`config.mk`:
```
export PLATFORM = ihp-sg13g2
export DESIGN_NAME = mem_port_arbiter_flat
export DESIGN_NICKNAME = d
export VERILOG_FILES = /design/src/rtl/mem_arb_pkg.sv /design/src/rtl/mem_port_arbiter_if.sv /design/src/rtl/arb_pick.sv /design/src/rtl/mem_port_arbiter.sv /design/src/flat_wrapper.sv
export SDC_FILE = /design/constraint.sdc
export NUM_CORES = 1
export LEC_CHECK = 0
export BUFFER_PORTS_ARGS = -buffer_cell sg13g2_buf_2
export CORE_MARGIN = 20
export CORE_UTILIZATION = 45
export DETAILED_ROUTE_END_ITERATION = 10
export PLACE_DENSITY = 0.76
export SLEW_MARGIN = 40
export SYNTH_ARGS = -nofsm -noshare
export SYNTH_HDL_FRONTEND = slang
export SYNTH_SLANG_ARGS = --single-unit
```
`constraint.sdc`:
```
create_clock -name clk -period 1 [get_ports clk]
set_input_delay 0.05 -clock clk [delete_from_list [all_inputs] [get_ports clk]]
set_output_delay 0.05 -clock clk [all_outputs]
set_load 0.005 [all_outputs]
```
`src/rtl/mem_arb_pkg.sv`:
```
// Shared types for the memory-port arbiter: FSM states, grant encoding and
// the width of the fetch starvation counter.
package mem_arb_pkg;

    // Wide enough for the largest legal MAX_WAIT (15).
    localparam int WAIT_W = 4;

    typedef enum logic [1:0] {
        IDLE = 2'd0,
        BUSY = 2'd1,
        RESP = 2'd2
    } state_e;

    typedef enum logic {
        GNT_FETCH = 1'b0,
        GNT_DATA  = 1'b1
    } grant_e;

endpackage

```
`src/rtl/mem_port_arbiter_if.sv`:
```
// Bundle of the fetch, data and memory-side signals around the arbiter.
// slave = the arbiter itself; master = the pipeline stages plus memory model.
interface mem_port_arbiter_if;

    logic        if_req;
    logic [31:0] if_addr;
    logic        if_ack;
    logic [31:0] if_rdata;

    logic        d_req;
    logic        d_write;
    logic [31:0] d_addr;
    logic [31:0] d_wdata;
    logic        d_ack;
    logic [31:0] d_rdata;

    logic        mem_mreq;
    logic        mem_write;
    logic [31:0] mem_addr;
    logic [31:0] mem_wr_data;
    logic [31:0] mem_rd_data;
    logic        mem_ready;
    logic        bus_err;

    modport slave (
        input  if_req, if_addr, d_req, d_write, d_addr, d_wdata, mem_rd_data, mem_ready,
        output if_ack, if_rdata, d_ack, d_rdata, mem_mreq, mem_write, mem_addr, mem_wr_data,
               bus_err
    );

    modport master (
        output if_req, if_addr, d_req, d_write, d_addr, d_wdata, mem_rd_data, mem_ready,
        input  if_ack, if_rdata, d_ack, d_rdata, mem_mreq, mem_write, mem_addr, mem_wr_data,
               bus_err
    );

endinterface

```
`src/rtl/arb_pick.sv`:
```
// Combinational grant selection: data wins unless a waiting fetch has already
// lost MAX_WAIT consecutive arbitrations.
module arb_pick
    import mem_arb_pkg::*;
#(
    parameter int MAX_WAIT = 4
) (
    input  logic              if_req,
    input  logic              d_req,
    input  logic [WAIT_W-1:0] wait_cnt,
    output logic              grant_valid,
    output grant_e            grant
);

    localparam logic [WAIT_W-1:0] MAX_WAIT_C = WAIT_W'(MAX_WAIT);

    always_comb begin
        // NOTE: every output gets a default first so no path leaves it unassigned (no latch).
        grant_valid = if_req | d_req;
        grant       = GNT_FETCH;
        if (d_req && (!if_req || wait_cnt < MAX_WAIT_C)) begin
            grant = GNT_DATA;
        end
    end

endmodule

```
`src/rtl/mem_port_arbiter.sv`:
```
// Serialises fetch and data accesses onto the single memory port (IDLE/BUSY/RESP).
// Optional macro ARB_TIMEOUT_EN aborts a BUSY access after TIMEOUT cycles with bus_err.
module mem_port_arbiter
    import mem_arb_pkg::*;
#(
    parameter int MAX_WAIT = 4,
    parameter int TIMEOUT  = 16
) (
    input logic               clk,
    input logic               rst_n,
    mem_port_arbiter_if.slave bus
);

    localparam logic [WAIT_W-1:0] MAX_WAIT_C = WAIT_W'(MAX_WAIT);

    if (MAX_WAIT < 1 || MAX_WAIT > 15) begin : g_bad_max_wait
        $error("mem_port_arbiter: MAX_WAIT must be in 1..15");
    end
    if (TIMEOUT < 1) begin : g_bad_timeout
        $error("mem_port_arbiter: TIMEOUT must be at least 1");
    end

    state_e            state;
    grant_e            gnt_q;
    logic              write_q;
    logic [WAIT_W-1:0] wait_cnt;

    logic   pick_valid;
    grant_e pick_gnt;

    logic        resp_done;
    logic        resp_err;
    logic [31:0] resp_data;

    arb_pick #(.MAX_WAIT(MAX_WAIT)) u_pick (
        .if_req      (bus.if_req),
        .d_req       (bus.d_req),
        .wait_cnt    (wait_cnt),
        .grant_valid (pick_valid),
        .grant       (pick_gnt)
    );

`ifdef ARB_TIMEOUT_EN
    localparam int               TO_W    = $clog2(TIMEOUT + 1);
    localparam logic [TO_W-1:0]  TO_LAST = TO_W'(TIMEOUT - 1);
    logic [TO_W-1:0] busy_cnt;
`endif

    // Completion of the current BUSY access: memory handshake, or an abort.
    always_comb begin
        resp_done = bus.mem_ready;
        resp_err  = 1'b0;
        resp_data = bus.mem_rd_data;
`ifdef ARB_TIMEOUT_EN
        if (!bus.mem_ready && busy_cnt == TO_LAST) begin
            resp_done = 1'b1;
            resp_err  = 1'b1;
            resp_data = '0;
        end
`endif
    end

    always_ff @(posedge clk or negedge rst_n) begin
        if (!rst_n) begin
            state           <= IDLE;
            gnt_q           <= GNT_FETCH;
            write_q         <= 1'b0;
            wait_cnt        <= '0;
            bus.if_ack      <= 1'b0;
            bus.if_rdata    <= '0;
            bus.d_ack       <= 1'b0;
            bus.d_rdata     <= '0;
            bus.mem_mreq    <= 1'b0;
            bus.mem_write   <= 1'b0;
            bus.mem_addr    <= '0;
            bus.mem_wr_data <= '0;
            bus.bus_err     <= 1'b0;
`ifdef ARB_TIMEOUT_EN
            busy_cnt        <= '0;
`endif
        end else begin
            // NOTE: non-blocking assignments throughout, so every register samples pre-edge values.
            bus.if_ack  <= 1'b0;
            bus.d_ack   <= 1'b0;
            bus.bus_err <= 1'b0;
            case (state)
                IDLE: begin
                    if (!bus.if_req || pick_gnt == GNT_FETCH) begin
                        wait_cnt <= '0;
                    end else if (wait_cnt != MAX_WAIT_C) begin
                        wait_cnt <= wait_cnt + 1'b1;
                    end
                    if (pick_valid) begin
                        state        <= BUSY;
                        gnt_q        <= pick_gnt;
                        bus.mem_mreq <= 1'b1;
`ifdef ARB_TIMEOUT_EN
                        busy_cnt     <= '0;
`endif
                        if (pick_gnt == GNT_DATA) begin
                            write_q         <= bus.d_write;
                            bus.mem_write   <= bus.d_write;
                            bus.mem_addr    <= bus.d_addr;
                            bus.mem_wr_data <= bus.d_write ? bus.d_wdata : '0;
                        end else begin
                            write_q         <= 1'b0;
                            bus.mem_write   <= 1'b0;
                            bus.mem_addr    <= bus.if_addr;
                            bus.mem_wr_data <= '0;
                        end
                    end
                end
                BUSY: begin
                    if (resp_done) begin
                        state           <= RESP;
                        bus.mem_mreq    <= 1'b0;
                        bus.mem_write   <= 1'b0;
                        bus.mem_wr_data <= '0;
                        bus.bus_err     <= resp_err;
                        if (gnt_q == GNT_DATA) begin
                            bus.d_ack   <= 1'b1;
                            bus.d_rdata <= write_q ? '0 : resp_data;
                        end else begin
                            bus.if_ack   <= 1'b1;
                            bus.if_rdata <= resp_data;
                        end
                    end
`ifdef ARB_TIMEOUT_EN
                    else begin
                        busy_cnt <= busy_cnt + 1'b1;
                    end
`endif
                end
                RESP: begin
                    state <= IDLE;
                end
                default: begin
                    state <= IDLE;
                end
            endcase
        end
    end

endmodule

```
`src/flat_wrapper.sv`:
```
// flat-port wrapper written by rule: the top's interface ports become plain ports
module mem_port_arbiter_flat import mem_arb_pkg::*;
#(
    parameter int MAX_WAIT = 4,
    parameter int TIMEOUT  = 16
)
  (clk, rst_n, bus_if_req, bus_if_addr, bus_d_req, bus_d_write, bus_d_addr, bus_d_wdata, bus_mem_rd_data, bus_mem_ready, bus_if_ack, bus_if_rdata, bus_d_ack, bus_d_rdata, bus_mem_mreq, bus_mem_write, bus_mem_addr, bus_mem_wr_data, bus_bus_err);
  mem_port_arbiter_if bus_i ();
  input logic clk;
  input logic rst_n;
  input wire logic [$bits(bus_i.if_req)-1:0] bus_if_req;
  input wire logic [$bits(bus_i.if_addr)-1:0] bus_if_addr;
  input wire logic [$bits(bus_i.d_req)-1:0] bus_d_req;
  input wire logic [$bits(bus_i.d_write)-1:0] bus_d_write;
  input wire logic [$bits(bus_i.d_addr)-1:0] bus_d_addr;
  input wire logic [$bits(bus_i.d_wdata)-1:0] bus_d_wdata;
  input wire logic [$bits(bus_i.mem_rd_data)-1:0] bus_mem_rd_data;
  input wire logic [$bits(bus_i.mem_ready)-1:0] bus_mem_ready;
  output wire logic [$bits(bus_i.if_ack)-1:0] bus_if_ack;
  output wire logic [$bits(bus_i.if_rdata)-1:0] bus_if_rdata;
  output wire logic [$bits(bus_i.d_ack)-1:0] bus_d_ack;
  output wire logic [$bits(bus_i.d_rdata)-1:0] bus_d_rdata;
  output wire logic [$bits(bus_i.mem_mreq)-1:0] bus_mem_mreq;
  output wire logic [$bits(bus_i.mem_write)-1:0] bus_mem_write;
  output wire logic [$bits(bus_i.mem_addr)-1:0] bus_mem_addr;
  output wire logic [$bits(bus_i.mem_wr_data)-1:0] bus_mem_wr_data;
  output wire logic [$bits(bus_i.bus_err)-1:0] bus_bus_err;
  assign bus_i.if_req = bus_if_req;
  assign bus_i.if_addr = bus_if_addr;
  assign bus_i.d_req = bus_d_req;
  assign bus_i.d_write = bus_d_write;
  assign bus_i.d_addr = bus_d_addr;
  assign bus_i.d_wdata = bus_d_wdata;
  assign bus_i.mem_rd_data = bus_mem_rd_data;
  assign bus_i.mem_ready = bus_mem_ready;
  assign bus_if_ack = bus_i.if_ack;
  assign bus_if_rdata = bus_i.if_rdata;
  assign bus_d_ack = bus_i.d_ack;
  assign bus_d_rdata = bus_i.d_rdata;
  assign bus_mem_mreq = bus_i.mem_mreq;
  assign bus_mem_write = bus_i.mem_write;
  assign bus_mem_addr = bus_i.mem_addr;
  assign bus_mem_wr_data = bus_i.mem_wr_data;
  assign bus_bus_err = bus_i.bus_err;
  mem_port_arbiter #(.MAX_WAIT(MAX_WAIT), .TIMEOUT(TIMEOUT)) u_core (.clk(clk), .rst_n(rst_n), .bus(bus_i));
endmodule
```
=== After elaboration in Yosys (flattened, before gate mapping) ===
Index checks and enable logic that the tools add are counted.

* Bits in registers: 140
* Output and inout bits: 133

* $add $sub $neg: 1
* Mux-type cells: 25
* $lt $le $gt $ge: 1
* Bitwise gates (word level): 3
* Equal/unequal tests: 4
* Reductions and logical operators: 13

{| class="wikitable"
|+ Operator list
! operator !! count
|-
| 2-to-1 mux 32 bit || 6
|-
| case mux 32 bit (2 select lines) || 1
|-
| 2-to-1 mux 1 bit || 11
|-
| AND reduction 3 bit || 3
|-
| 2-to-1 mux 4 bit || 2
|-
| AND reduction 2 bit || 3
|-
| adder 4 x 1 -> 4 bit (second input constant) || 1
|-
| < comparator 4 x 3 -> 1 bit (second input constant) || 1
|-
| 2-to-1 mux 2 bit || 2
|-
| inequality test 4 x 3 -> 1 bit (second input constant) || 1
|-
| case mux 1 bit (2 select lines) || 2
|-
| case mux 2 bit (2 select lines) || 1
|-
| nonzero test 2 bit || 2
|-
| == test 2 x 1 -> 1 bit (second input constant) || 1
|-
| zero test 2 bit || 1
|-
| logical OR 1 bit || 2
|-
| inequality test 2 x 1 -> 1 bit (second input constant) || 1
|-
| inequality test 2 bit (second input constant) || 1
|-
| inverter 1 bit || 2
|-
| logical AND 1 bit || 1
|-
| zero test 1 bit || 1
|-
| bitwise OR 1 bit || 1
|}

=== Longest topological paths before layout ===
Gate-level depths: netlist (run 1).

* Word-level depth: 8
* Gate-level depth with buffers: 7

=== Cells and area by module ===
Synthesis (run 1) repeated with hierarchy kept, for this count alone.

* Cell total of the unflattened synthesis: 479
* Area total of the unflattened synthesis: 11,452.5 um^2

{| class="wikitable"
|+ By module, submodules not included
! module !! instances !! seq. area each (um^2) !! area an instance (um^2) !! cells each
|-
| mem_port_arbiter || 1 || 6,858.4 || 11,425.3 || 476
|-
| arb_pick || 1 || 0.0 || 27.2 || 3
|}

=== Least setup slack after synthesis (run 1) ===
No wires, ideal clock.

* Kind: register -> register
* Start point: register u_core.state[1]
* End point: register u_core.bus.d_rdata[0] (netlist name)
* Slack: 0.085 ns
* Arrival time: 0.793 ns
* Cell stages (with the launch flop): 7
* Data required time: 0.878 ns
* Cell sequence: dfrbpq_1 > nand2b_2 > nor2_2 > and2_2 > buf_16 > buf_16 > mux2_1

* Longest elaborated chain between the ends: 2

{| class="wikitable"
|+ Ends and longest elaborated chain
! item !! RTL line !! text
|-
| start, declared || mem_port_arbiter.sv:23 || <nowiki>state_e state;</nowiki>
|-
| start signal, assigned || mem_port_arbiter.sv:65 || <nowiki>state <= IDLE;</nowiki>
|-
| start signal, assigned || mem_port_arbiter.sv:94 || <nowiki>state <= BUSY;</nowiki>
|-
| start signal, assigned || mem_port_arbiter.sv:115 || <nowiki>state <= RESP;</nowiki>
|-
| == test 2 x 1 -> 1 bit || mem_port_arbiter.sv:86 || <nowiki>case (state)</nowiki>
|-
| AND reduction 3 bit (no line) || - ||
|}

No other way between the ends.
A chain may end at the register's enable or synchronous reset.

=== Worst setup path after layout (run 1) ===
* Start point: register u_core.state[0]
* End point: register u_core.bus.mem_wr_data[30] (netlist name)

* Longest elaborated chain between the ends: 3
* Elaborated cells on any way between the ends: 7

{| class="wikitable"
|+ Ends and longest elaborated chain
! item !! RTL line
|-
| == test 2 x 1 -> 1 bit / zero test 2 bit (equally long branches) || mem_port_arbiter.sv:86
|-
| inequality test 2 bit (no line), or another cell as far along || -
|-
| AND reduction 3 bit (no line) || -
|}

Parallel ways exist; a longest one is shown, timed or not.

==> summary.md, run 1 <==
| Metric | Value |
|---|---|
| Outcome | finished with violations |
| Failing checks | max-fanout violations |
| Pwr dens | 1370 nW/um^2 |
| HP Class | primary input to flop |
| Worst setup EP type | flop |
| Share of cells above drive strength 1 | roughly two fifths |
| CTS sink count | 139 |
| WP data arrival | 1.21 ns |
| WP buf/inv | 3 |
| Ant diodes | 0 |
| DR vias | between 5000 and 6000 |
| Via density | 5.66 |
| Initial DRC Count | 424 |
| Synth Area per Inst | approximately 21 sq um |
| GRT Total Usage | 11.3% |
| Max-fanout violation count | 1 |
| Multi-input gate area | 3240 sq um |
| Internal | 19.2 mW |
| Die Wd | 196 um |
| Worst skew pair latency | 0.37 ns |
| Worst EP required | 1.24 ns |
| Final period util | 97.6% |
| Fin crit period | 0.976 ns |
| WHS | 0.238 ns |
| Hold Vio Cnt, Final | 0 |
| Fmax | 1030 MHz |
| FILL cells | 818 |
| # DRC | 0 |
| Clock transition at path regs | 0.03 ns |
| Die ar. | roughly 38000 sq um |
| Design area | ~18000 sq um |
| Vias in the first global route | 6069 |
| Cts bufs inserted | 49 |
| Final WL | 33400 um |
| Yosys cell types | 26 |
| Crit-path max cell delay | approximately 0.2 ns |
| PortBufs | 265 |
| Max Clock Skew | between 0.007 and 0.008 ns |
| Area growth syn-to-layout | 65.2% |
| DRT Pass-1 Iters | 5 |
| Setup CP Type | flop to flop |
| Antenna-violating nets left | 0 |
| Leakage | 567 nW |
| Final setup fails | 0 |
| Synth Net Count | 664 |
| Synthesized flop and latch total | 139 |
| Hpwl dp | 21100 um |
| Clock H-tree levels | 5 |
| Num rows | 40 |
| Sequential share of power | 46.7% |
| CTS tree | built |
| GR Overflow Total | 0 |
| Worst rel slew slack | between 90 and 100% |
| Initial core utilization | a little under half |
| Final #Nets | approximately 1200 |
| Antenna violations before repair | 0 |
| Synthesis Warnings | 1 |
| Root buffer cell | buf_8 |
| Switching part of the total | 22.5% |
| Combinational Power Share | 25.8% |
| Synth Cell Area | 10900 sq um |
| Clk pwr share | between 20% and 30% |
| Core Box Area | 23500 sq um |
| Mapped Cells | 530 |
| VDD IR max | roughly 0.019 V |
| RD Place Congestion | 0.611 |
| Worst-path cell chain | buf_2 > nor2b_1 > or3_2 > buf_8 > buf_4 > nand2_1 > o21ai_1 |
| CP max FO | 8 |
| Worst slew pin tran | 0.251 ns |
| Max cap viols | 0 |
| Placement Cell Area | around 14000 sq um |
| FF+latch area | roughly 6800 sq um |
| Largest net degree at the start of global routing | 17 |
| Wire per inst | 31.6 um |
| Register area share after synthesis | 62.4% |
| # Taps | 0 |
| CTS Buffer Depth | 3 |
| Slowest CP cell | or3_2 |
| CP Launch Type | flop |
| RSZ-0062 raised after global routing | true |
| First-pass GRT wire length | 48300 um |
| Net switching power | 5.57 mW |
| Max Slew Vio Count | 0 |
| Die H | a little under 200 um |
| Io pins | 267 |
| Crit path max-delay family | simple AND/OR/NAND/NOR gates |
[through the flow]
stage / setup WS [ns] / power, mW / util (%) / setup TNS, ns / cells
6_report: 0.0244 / 24.7 / 76.7 / 0 / 1056
5_1_grt: -0.0400 / 25.7 / 76.7 / -0.556 / 1056
4_1_cts: -0.0125 / 24.0 / 74.4 / -0.0942 / 1045
3_5_place_dp: -0.0615 / 16.8 / 58.3 / -1.39 / 851
3_3_place_gp: -0.00537 / 16.6 / 58.3 / -0.0351 / 851
2_1_floorplan: 0.0851 / 14.0 / - / 0 / 530
[cells in the final DEF (no fill, tap or decap)]
| master | netlist | layout |
|---|---|---|
| a21o_1 | 1 | 1 |
| a21oi_1 | 32 | 21 |
| a21oi_2 | 0 | 11 |
| a22oi_1 | 33 | 33 |
| and2_2 | 1 | 2 |
| buf_1 | 9 | 42 |
| buf_16 | 4 | 19 |
| buf_2 | 11 | 281 |
| buf_4 | 6 | 15 |
| buf_8 | 6 | 61 |
| dfrbpq_1 | 139 | 137 |
| dfrbpq_2 | 0 | 2 |
| dlygate4sd3_1 | 0 | 133 |
| inv_1 | 67 | 78 |
| mux2_1 | 62 | 62 |
| mux2_2 | 3 | 3 |
| nand2_1 | 72 | 70 |
| nand2_2 | 1 | 3 |
| nand2b_2 | 1 | 1 |
| nand3_1 | 2 | 2 |
| nand3b_1 | 1 | 1 |
| nor2_2 | 2 | 2 |
| nor2b_1 | 33 | 33 |
| nor3_1 | 3 | 1 |
| nor3_2 | 0 | 2 |
| o21ai_1 | 37 | 37 |
| or2_2 | 1 | 1 |
| or3_2 | 1 | 1 |
| tielo | 1 | 1 |
[worst min-delay path: stages]
cell and delay, ns:
dlygate4sd3_1 0.36, buf_2 0.07, nand2_1 0.03, a22oi_1 0.05
[power groups by stage]
stage	Combinational (mW)	Clock, mW	Sequential [mW]
5_1_grt	6.89	7.14	11.7
2_1_floorplan	2.55	0	11.4
4_1_cts	5.72	6.83	11.5
3_3_place_gp	5.18	0	11.5
6_report	6.38	6.80	11.5
3_5_place_dp	5.30	0	11.5
[Yosys cell counts (all sizes together)]
library cell | count | area share [%]
nand2b | 1 | 0.13
inv | 67 | 3.3
or3 | 1 | 0.13
mux2 | 65 | 11
nand3b | 1 | 0.12
buf | 36 | 5.3
tielo | 1 | 0.067
a21o | 1 | 0.12
nand2 | 73 | 4.9
a22oi | 33 | 3.3
dfrbpq | 139 | 62
o21ai | 37 | 3.1
or2 | 1 | 0.10
nor3 | 3 | 0.25
nor2b | 33 | 2.7
and2 | 2 | 0.18
nand3 | 2 | 0.17
nor2 | 2 | 0.20
a21oi | 32 | 2.7
[per-layer routing]
layer | vias to the layer above | routed length (um) | GRT usage [%]
Metal5 | - | 3 | 0
Metal2 | 2823 | 18200 | 30.5
Metal1 | 2900 | - | -
Metal3 | 247 | 13200 | 15.6
Metal4 | 2 | 2020 | 0.817
[worst paths after layout]
| check | slack [ns] | start | depth (start not counted) | to |
|---|---|---|---|---|
| max in group asynchronous | 0.29 | rst_n | 5 | u_core.bus.mem_wr_data[9]$_DFFE_PN0P_ |
| worst min register to register | 0.28 | u_core.bus.mem_wr_data[25]$_DFFE_PN0P_ | 2 | u_core.bus.mem_wr_data[25]$_DFFE_PN0P_ |
| worst max-delay path | 0.02 | u_core.state[0]$_DFFE_PN0P_ | 7 | u_core.bus.mem_wr_data[30]$_DFFE_PN0P_ |
| worst max register to register | 0.02 | u_core.state[0]$_DFFE_PN0P_ | 7 | u_core.bus.mem_wr_data[30]$_DFFE_PN0P_ |
| min in group asynchronous | 0.34 | rst_n | 3 | u_core.bus.mem_wr_data[26]$_DFFE_PN0P_ |
| worst min-delay path | 0.24 | bus_if_addr[8] | 4 | u_core.bus.mem_addr[8]$_DFFE_PN0P_ |
[sequential cells by signal, summed over array words and instances (netlist names)]
register                cells
u_core.bus.d_ack            1
u_core.bus.d_rdata         32
u_core.bus.if_ack           1
u_core.bus.if_rdata        32
u_core.bus.mem_addr        32
u_core.bus.mem_mreq         1
u_core.bus.mem_wr_data     32
u_core.bus.mem_write        1
u_core.gnt_q                1
u_core.state                2
u_core.wait_cnt             3
u_core.write_q              1
[layout make-up]
class / instances / share of cell area (%)
clock inverter: 11 / 0.332
clock buffer: 49 / 8.34
inverter: 67 / 2.02
sequential: 139 / 37.8
timing repair buffer: 502 / 33.5
multi-input combinational: 287 / 18.0
tie: 1 / 0.0403
[logic make-up (layout without fill, tap and decap cells)]
group / Yosys count / count (layout) / share of synthesized area (%)
flip-flops: 139 / 139 / 62.4
AND/OR/NAND/NOR: 119 / 119 / 8.91
AO/OA/AOI/OAI: 103 / 103 / 9.13
buffers and inverters: 103 / 629 / 8.61
multiplexers: 65 / 65 / 10.9
other: 1 / 1 / 0.0665
[what timing repair did]
| action | 4_1_cts | 5_1_grt |
|---|---|---|
| endpoints found under the setup margin | 61 | 95 |
| gates resized for setup | 13 | 58 |
| endpoints found under the hold margin | 138 | 0 |
| gates cloned | 0 | 0 |
| setup buffers | 1 | 11 |
| hold buffers | 133 | 0 |
| pin swaps | 1 | 10 |
Note: power is estimated with default switching activity, not from simulation.
==> inputs of run 2 (changes only) <==
--- a/config.mk
+++ b/config.mk
@@ -9,8 +9,9 @@
 export CORE_MARGIN = 20
 export CORE_UTILIZATION = 45
 export DETAILED_ROUTE_END_ITERATION = 10
-export PLACE_DENSITY = 0.76
+export PLACE_DENSITY = 0.75
 export SLEW_MARGIN = 40
 export SYNTH_ARGS = -nofsm -noshare
 export SYNTH_HDL_FRONTEND = slang
+export SYNTH_HIERARCHICAL = 1
 export SYNTH_SLANG_ARGS = --single-unit
==> constraint.sdc (replaced) <==
create_clock -name clk -period 1 [get_ports clk]
set_input_delay 0.05 -clock clk [delete_from_list [all_inputs] [get_ports clk]]
set_output_delay 0.05 -clock clk [all_outputs]
set_load 0.01 [all_outputs]
==> run 2 against run 1 <==
The run ends with max-fanout violations, negative setup slack unresolved; fmax shrank 6.7%; critical path depth is the same; critical endpoint is now u_core/bus.mem_wr_data[14]$_DFFE_PN0P_; total power up 2.1%; via count decreased by 4.2%; clock-buffer cell count is the same; worst hold slack worse by 0.22 ns; critical path type unchanged.
==> summary.md, run 2 <==
| Metric | Value |
|---|---|
| Placement Cell Area | approximately 14000 sq um |
| CTS tree | built |
| Die H | 200 um |
| Initial DRC Count | 389 |
| Cts bufs inserted | ~50 |
| # DRC | 0 |
| Worst EP required | 1.23 ns |
| Largest net degree at the start of global routing | 17 |
| Synthesis Warnings | 5 |
| Outcome | finished with violations |
| Antenna-violating nets left | 0 |
| Max-fanout violation count | 1 |
| Hold Startpoint | bus_d_addr[1] |
| Crit-path max cell delay | 0.18 ns |
| CP Launch Type | flop |
| Hold Vio Cnt, Final | 0 |
| Cell Count Post-Placement | about 800 |
| Post-synth top area share | 59.9% |
| Ant diodes | 0 |
| Synth Cell Area | approximately 11000 sq um |
| GR Overflow Total | 0 |
| Worst-path cell chain | o21ai_1 > and2_2 > and2_2 > buf_8 > buf_8 > nand4_1 > o21ai_1 |
| PortBufs | 265 |
| Worst rel slew slack | 89.9% |
| Fin crit period | 1.05 ns |
| Main synth FF type | dfrbpq_1 |
| Mapped Cells | 479 |
| # Taps | 0 |
| WP data arrival | 1.28 ns |
| Max Slew Vio Count | 0 |
| CP max FO | 8 |
| Root buffer cell | buf_8 |
| Worst setup EP type | flop |
| Hpwl dp | roughly 21000 um |
| Design area | roughly 18000 sq um |
| Most common cell after layout, fill and taps aside | buf_2 |
| Total power | 25.3 mW |
| RSZ-0062 raised after global routing | true |
| Worst slew pin tran | 0.253 ns |
| Setup CP Type | flop to flop |
| Area growth syn-to-layout | 57.8% |
| Final setup margin | -0.0455 ns |
| Synth Area per Inst | roughly 24 sq um |
| HP Class | primary input to flop |
| Synth top area cells | dfrbpq_1 (60%), mux2_1 (20%), nand4_1 (3.1%) |
| Clock H-tree levels | 5 |
| Die Wd | around 200 um |
| Slowest CP cell | dfrbpq_2 |
| Vias in the first global route | 6048 |
| Yosys cell types | 25 |
| Antenna violations before repair | 0 |
| Io pins | 267 |
| Final period util | 105% |
| Die ar. | 39800 sq um |
| Fmax | between 900 and 1000 MHz |
| FF-to-FF End | u_core/bus.mem_wr_data[14]$_DFFE_PN0P_ |
| Max cap viols | 0 |
| Final #Nets | between 1000 and 1500 |
| Reg2reg setup slack | -0.05 ns |
| Share of cells above drive strength 1 | 37.9% |
| CTS Buffer Depth | 3 |
| Via density | 5.77 |
| First-pass GRT wire length | roughly 48000 um |
| Final setup fails | 25 |
| Final WL | 33400 um |
| Num rows | 41 |
| Final Non-Filler Cells | 992 |
| Synth cell count leaders | dfrbpq_1 (140), mux2_1 (126), inv_1 (38) |
| Reg-to-Reg Start | u_core/wait_cnt[2]$_DFFE_PN0P_ |
| Max Clock Skew | 0.00978 ns |
| Post-Route Setup TNS | -0.327 ns |
| Synth Net Count | 613 |
| Wire per inst | 33.7 um |
| Register area share after synthesis | 59.9% |
| Count leader, synth | dfrbpq_1 |
| RD Place Congestion | 0.630 |
| VDD IR max | 0.0142 V |
| Crit path max-delay family | simple AND/OR/NAND/NOR gates |
| Util after Layout | 73.2% |
| R2R depth | 7 |
| Clock transition at path regs | 0.03 ns |
| Initial core utilization | 46.4% |
| Most frequent cells in the layout | buf_2 (281), dfrbpq_1 (138), dlygate4sd3_1 (129), mux2_1 (126), buf_8 (55) |
| Failing checks | max-fanout violations, negative setup slack |
| Hold EP | u_core/bus.mem_addr[1]$_DFFE_PN0P_ |
| CTS sink count | 140 |
| Worst Hold Depth | 3 |
| WHS | between 0.015 and 0.02 ns |
| DR vias | between 5000 and 6000 |
| GRT Total Usage | a little over a tenth |
| Synth area leader | dfrbpq_1 |
| Pwr dens | 1400 nW/um^2 |
| Leakage | 632 nW |
| DP Worst Slack | -0.0841 ns |
| Core Box Area | 24700 sq um |
| Synthesized flop and latch total | 140 |
| DRT Pass-1 Iters | 5 |
| WP buf/inv | 2 |
| Worst skew pair latency | 0.37 ns |
[run 2: cell types whose count changed in the layout (fill, tap and decap cells not counted), sizes merged, moves of 2 or more]
| cell | change |
|---|---|
| inv | -28 |
| nand2 | -70 |
| a21oi | -29 |
| a22oi | -33 |
| nand2b | +2 |
| mux2 | +67 |
| nor2 | +2 |
| nand3b | +2 |
| buf | -8 |
| nand4 | +33 |
| dlygate4sd3 | -4 |
[run 2: final cells by class]
| type | instances | area [sq um] |
|---|---|---|
| flip-flops and latches | 140 | 6860 |
| multi-input cells | 262 | 3680 |
| inverters | 38 | 207 |
| repair buffers | 490 | 5750 |
| tie cells | 1 | 7.26 |
| clock inverters | 12 | 65.3 |
| clock buffers | 49 | 1500 |
| fillers | 919 | 6630 |
[run 2: cells by family after synthesis]
family,count (synthesis),share of synthesized area [%]
AO/OA/AOI/OAI,42,3.44
other,1,0.0634
buffers and inverters,76,8.03
multiplexers,132,21.0
flip-flops,140,59.9
AND/OR/NAND/NOR,88,7.57
[run 2: what timing repair did]
action / CTS / global route
endpoints found under the setup margin: 86 / 89
pin swaps: 29 / 3
cloned: 0 / 0
gates resized for setup: 9 / 13
setup buffers: 4 / 7
endpoints found under the hold margin: 131 / 0
hold buffers: 129 / 0
[run 2: routing by layer]
metal   routed length, um  track usage [%]
Metal2              18200             28.3
Metal3              14000             16.2
Metal4               1220            0.741
Metal5                  0                0
[run 2: worst max path at each step]
| stage | depth (start not counted) | start | endpoint |
|---|---|---|---|
| floorplan | 6 | u_core/wait_cnt[2]$_DFFE_PN0P_ | u_core/bus.mem_addr[10]$_DFFE_PN0P_ |
| global placement | 5 | u_core/wait_cnt[2]$_DFFE_PN0P_ | u_core/bus.mem_addr[5]$_DFFE_PN0P_ |
| detailed placement | 5 | u_core/wait_cnt[2]$_DFFE_PN0P_ | u_core/bus.mem_addr[4]$_DFFE_PN0P_ |
| CTS | 7 | u_core/wait_cnt[2]$_DFFE_PN0P_ | u_core/bus.mem_wr_data[21]$_DFFE_PN0P_ |
| global route | 7 | u_core/wait_cnt[2]$_DFFE_PN0P_ | u_core/bus.mem_wr_data[14]$_DFFE_PN0P_ |
| finish | 7 | u_core/wait_cnt[2]$_DFFE_PN0P_ | u_core/bus.mem_wr_data[14]$_DFFE_PN0P_ |
[run 2: worst reg2reg max path: cells and delay by family, from the launching register on]
family / cells / stage delay [ns]
and+or+nand+nor: 3 / 0.39
DFF: 1 / 0.18
AOI/OAI and AO/OA: 2 / 0.16
buffers and inverters: 2 / 0.18
[run 2: where the power goes]
part | total [mW] | internal [mW] | switching (mW)
registers | 11.7 | 10.8 | 0.909
clock network | 6.87 | 4.77 | 2.09
logic | 6.67 | 3.72 | 2.95
total | 25.3 | 19.3 | 5.96
==> inputs of run 3 (changes only) <==
--- a/config.mk
+++ b/config.mk
@@ -5,10 +5,11 @@
 export SDC_FILE = /design/constraint.sdc
 export NUM_CORES = 1
 export LEC_CHECK = 0
-export BUFFER_PORTS_ARGS = -buffer_cell sg13g2_buf_2
+export BUFFER_PORTS_ARGS = -buffer_cell sg13g2_buf_1
 export CORE_MARGIN = 20
 export CORE_UTILIZATION = 45
 export DETAILED_ROUTE_END_ITERATION = 10
+export MAX_ROUTING_LAYER = Metal4
 export PLACE_DENSITY = 0.75
 export SLEW_MARGIN = 40
 export SYNTH_ARGS = -nofsm -noshare
==> run 3 against run 2 <==
The flow still finishes with violations (max-fanout violations, negative setup slack); first-iteration DRC count is 34% higher; cell count is 1.7% higher; critical path type unchanged; wire length is 2.6% higher; sequential share of layout area is 0.32 points higher; clock skew is 0.0029 ns higher; combinational power is 2% lower.
==> summary.md, run 3 (same netlist as run 2, synthesis figures left out) <==
| Metric | Value |
|---|---|
| GR Overflow Total | 0 |
| Wire per inst | approximately 34 um |
| Area growth syn-to-layout | 56.4% |
| Reg2reg setup slack | -0.07 ns |
| Final WL | 34300 um |
| WL Metal3 | roughly 14000 um |
| Final #Nets | 1132 |
| Max Slew Vio Count | 0 |
| Setup CP Type | flop to flop |
| GRT Total Usage | 15.3% |
| Worst rel slew slack | 90.7% |
| DRT Pass-1 Iters | 4 |
| Vias in the first global route | roughly 6100 |
| Max Clock Skew | 0.0127 ns |
| Via density | 5.99 |
| PortBufs | 265 |
| Worst Hold Depth | 3 |
| RD Place Congestion | 0.822 |
| Failing checks | max-fanout violations, negative setup slack |
| Util after Layout | 72.5% |
| Io pins | 267 |
| CTS sink count | 140 |
| CTS tree | built |
| Die Wd | between 150 and 200 um |
| VDD IR max | roughly 0.013 V |
| DR vias | 6041 |
| Root buffer cell | buf_8 |
| Final period util | 107% |
| CTS Buffer Depth | 3 |
| # DRC | 0 |
| CP max FO | 8 |
| Worst setup EP type | flop |
| Antenna violations before repair | 0 |
| R2R depth | 7 |
| Leakage | 634 nW |
| Fmax | 939 MHz |
| Core Box Area | 24700 sq um |
| Worst slew pin tran | 0.233 ns |
| Final setup fails | 50 |
| Pwr dens | 1400 nW/um^2 |
| Design area | 17900 sq um |
| Largest net degree at the start of global routing | 17 |
| # Taps | 0 |
| Worst skew pair latency | 0.37 ns |
| Hold Startpoint | bus_if_addr[25] |
| Hpwl dp | approximately 22000 um |
| Antenna-violating nets left | 0 |
| Clock transition at path regs | 0.03 ns |
| Fin crit period | 1.07 ns |
| Hold EP | u_core/bus.mem_addr[25]$_DFFE_PN0P_ |
| FF-to-FF End | u_core/bus.mem_wr_data[15]$_DFFE_PN0P_ |
| Placement Cell Area | 13800 sq um |
| Initial core utilization | 46.4% |
| Most common cell after layout, fill and taps aside | buf_1 |
| Max cap viols | 0 |
| Share of cells above drive strength 1 | 11.9% |
| RSZ-0062 raised after global routing | true |
| WP data arrival | about 1.3 ns |
| Worst EP required | 1.23 ns |
| Wl on Metal2 | 18900 um |
| Die H | 200 um |
| Post-Route Setup TNS | -1.14 ns |
| HP Class | primary input to flop |
| CP Launch Type | flop |
| Metal4 WL post-DR | 1460 um |
| Cts bufs inserted | 49 |
| Outcome | finished with violations |
| Die ar. | 39800 sq um |
| Most frequent cells in the layout | buf_1 (322), dfrbpq_1 (138), dlygate4sd3_1 (129), mux2_1 (126) |
| Reg-to-Reg Start | u_core/wait_cnt[3]$_DFFE_PN0P_ |
| Ant diodes | 0 |
| Max-fanout violation count | 1 |
| Clock H-tree levels | 5 |
| Final setup margin | -0.0651 ns |
| Hold Vio Cnt, Final | 0 |
| Num rows | 41 |
| Initial DRC Count | 523 |
| First-pass GRT wire length | approximately 49000 um |
-- run 3: cell count changes in the layout (fill, tap and decap cells not counted), sizes merged --
cell / delta
buf: +17
-- run 3: layout make-up --
cell class              count  area [sq um]
tie cells                   1          7.26
flip-flops and latches    140          6860
fillers                   900          6780
multi-input cells         262          3670
inverters                  38           207
clock inverters            12          65.3
clock buffers              50          1510
repair buffers            506          5590
-- run 3: through the flow --
| step | instances | setup slack (ns) | power, mW | hold WS [ns] |
|---|---|---|---|---|
| 3_3_place_gp | 799 | -0.0605 | 17.1 | 0.213 |
| 2_1_floorplan | 479 | -0.00112 | 15.1 | 0.147 |
| 6_report | 1009 | -0.0651 | 25.1 | 0.0274 |
| 3_5_place_dp | 799 | -0.129 | 17.4 | 0.220 |
| 4_1_cts | 994 | -0.0452 | 24.6 | 0.00314 |
| 5_1_grt | 1009 | -0.121 | 26.0 | 0.0206 |
-- run 3: worst max-delay path, stage by stage (launching register included) --
cell and delay, ns:
dfrbpq_2 0.18, o21ai_1 0.10, and2_2 0.15, and2_2 0.14, buf_8 0.10, buf_8 0.07, nand4_1 0.12, o21ai_1 0.08
-- run 3: timing repair --
action | CTS | global route
hold endpoints to repair | 131 | 0
pin swaps | 21 | 14
resized for setup | 17 | 16
setup endpoints to repair | 65 | 92
hold buffers | 129 | 0
setup buffers | 4 | 15
-- run 3: worst max path at each step --
stage                              startpoint                                      to  cells after the start
5_1_grt        u_core/wait_cnt[3]$_DFFE_PN0P_  u_core/bus.mem_wr_data[18]$_DFFE_PN0P_                      7
3_3_place_gp   u_core/wait_cnt[2]$_DFFE_PN0P_  u_core/bus.mem_wr_data[29]$_DFFE_PN0P_                      7
2_1_floorplan  u_core/wait_cnt[2]$_DFFE_PN0P_     u_core/bus.mem_addr[10]$_DFFE_PN0P_                      6
6_report       u_core/wait_cnt[3]$_DFFE_PN0P_  u_core/bus.mem_wr_data[15]$_DFFE_PN0P_                      7
4_1_cts        u_core/wait_cnt[2]$_DFFE_PN0P_  u_core/bus.mem_wr_data[18]$_DFFE_PN0P_                      7
3_5_place_dp   u_core/wait_cnt[2]$_DFFE_PN0P_  u_core/bus.mem_wr_data[27]$_DFFE_PN0P_                      7
-- run 3: layer usage --
metal	vias up	share of wire [%]	track usage [%]
Metal1	2828	-	-
Metal2	2958	55	30.1
Metal5	-	0	-
Metal3	255	41	15.5
Metal4	0	4.3	0.236
-- run 3: power breakdown --
part           switching [mW]  total, mW  internal (mW)
combinational            3.06       6.51           3.45
clock                    2.08       6.86           4.78
sequential              0.927       11.7           10.8
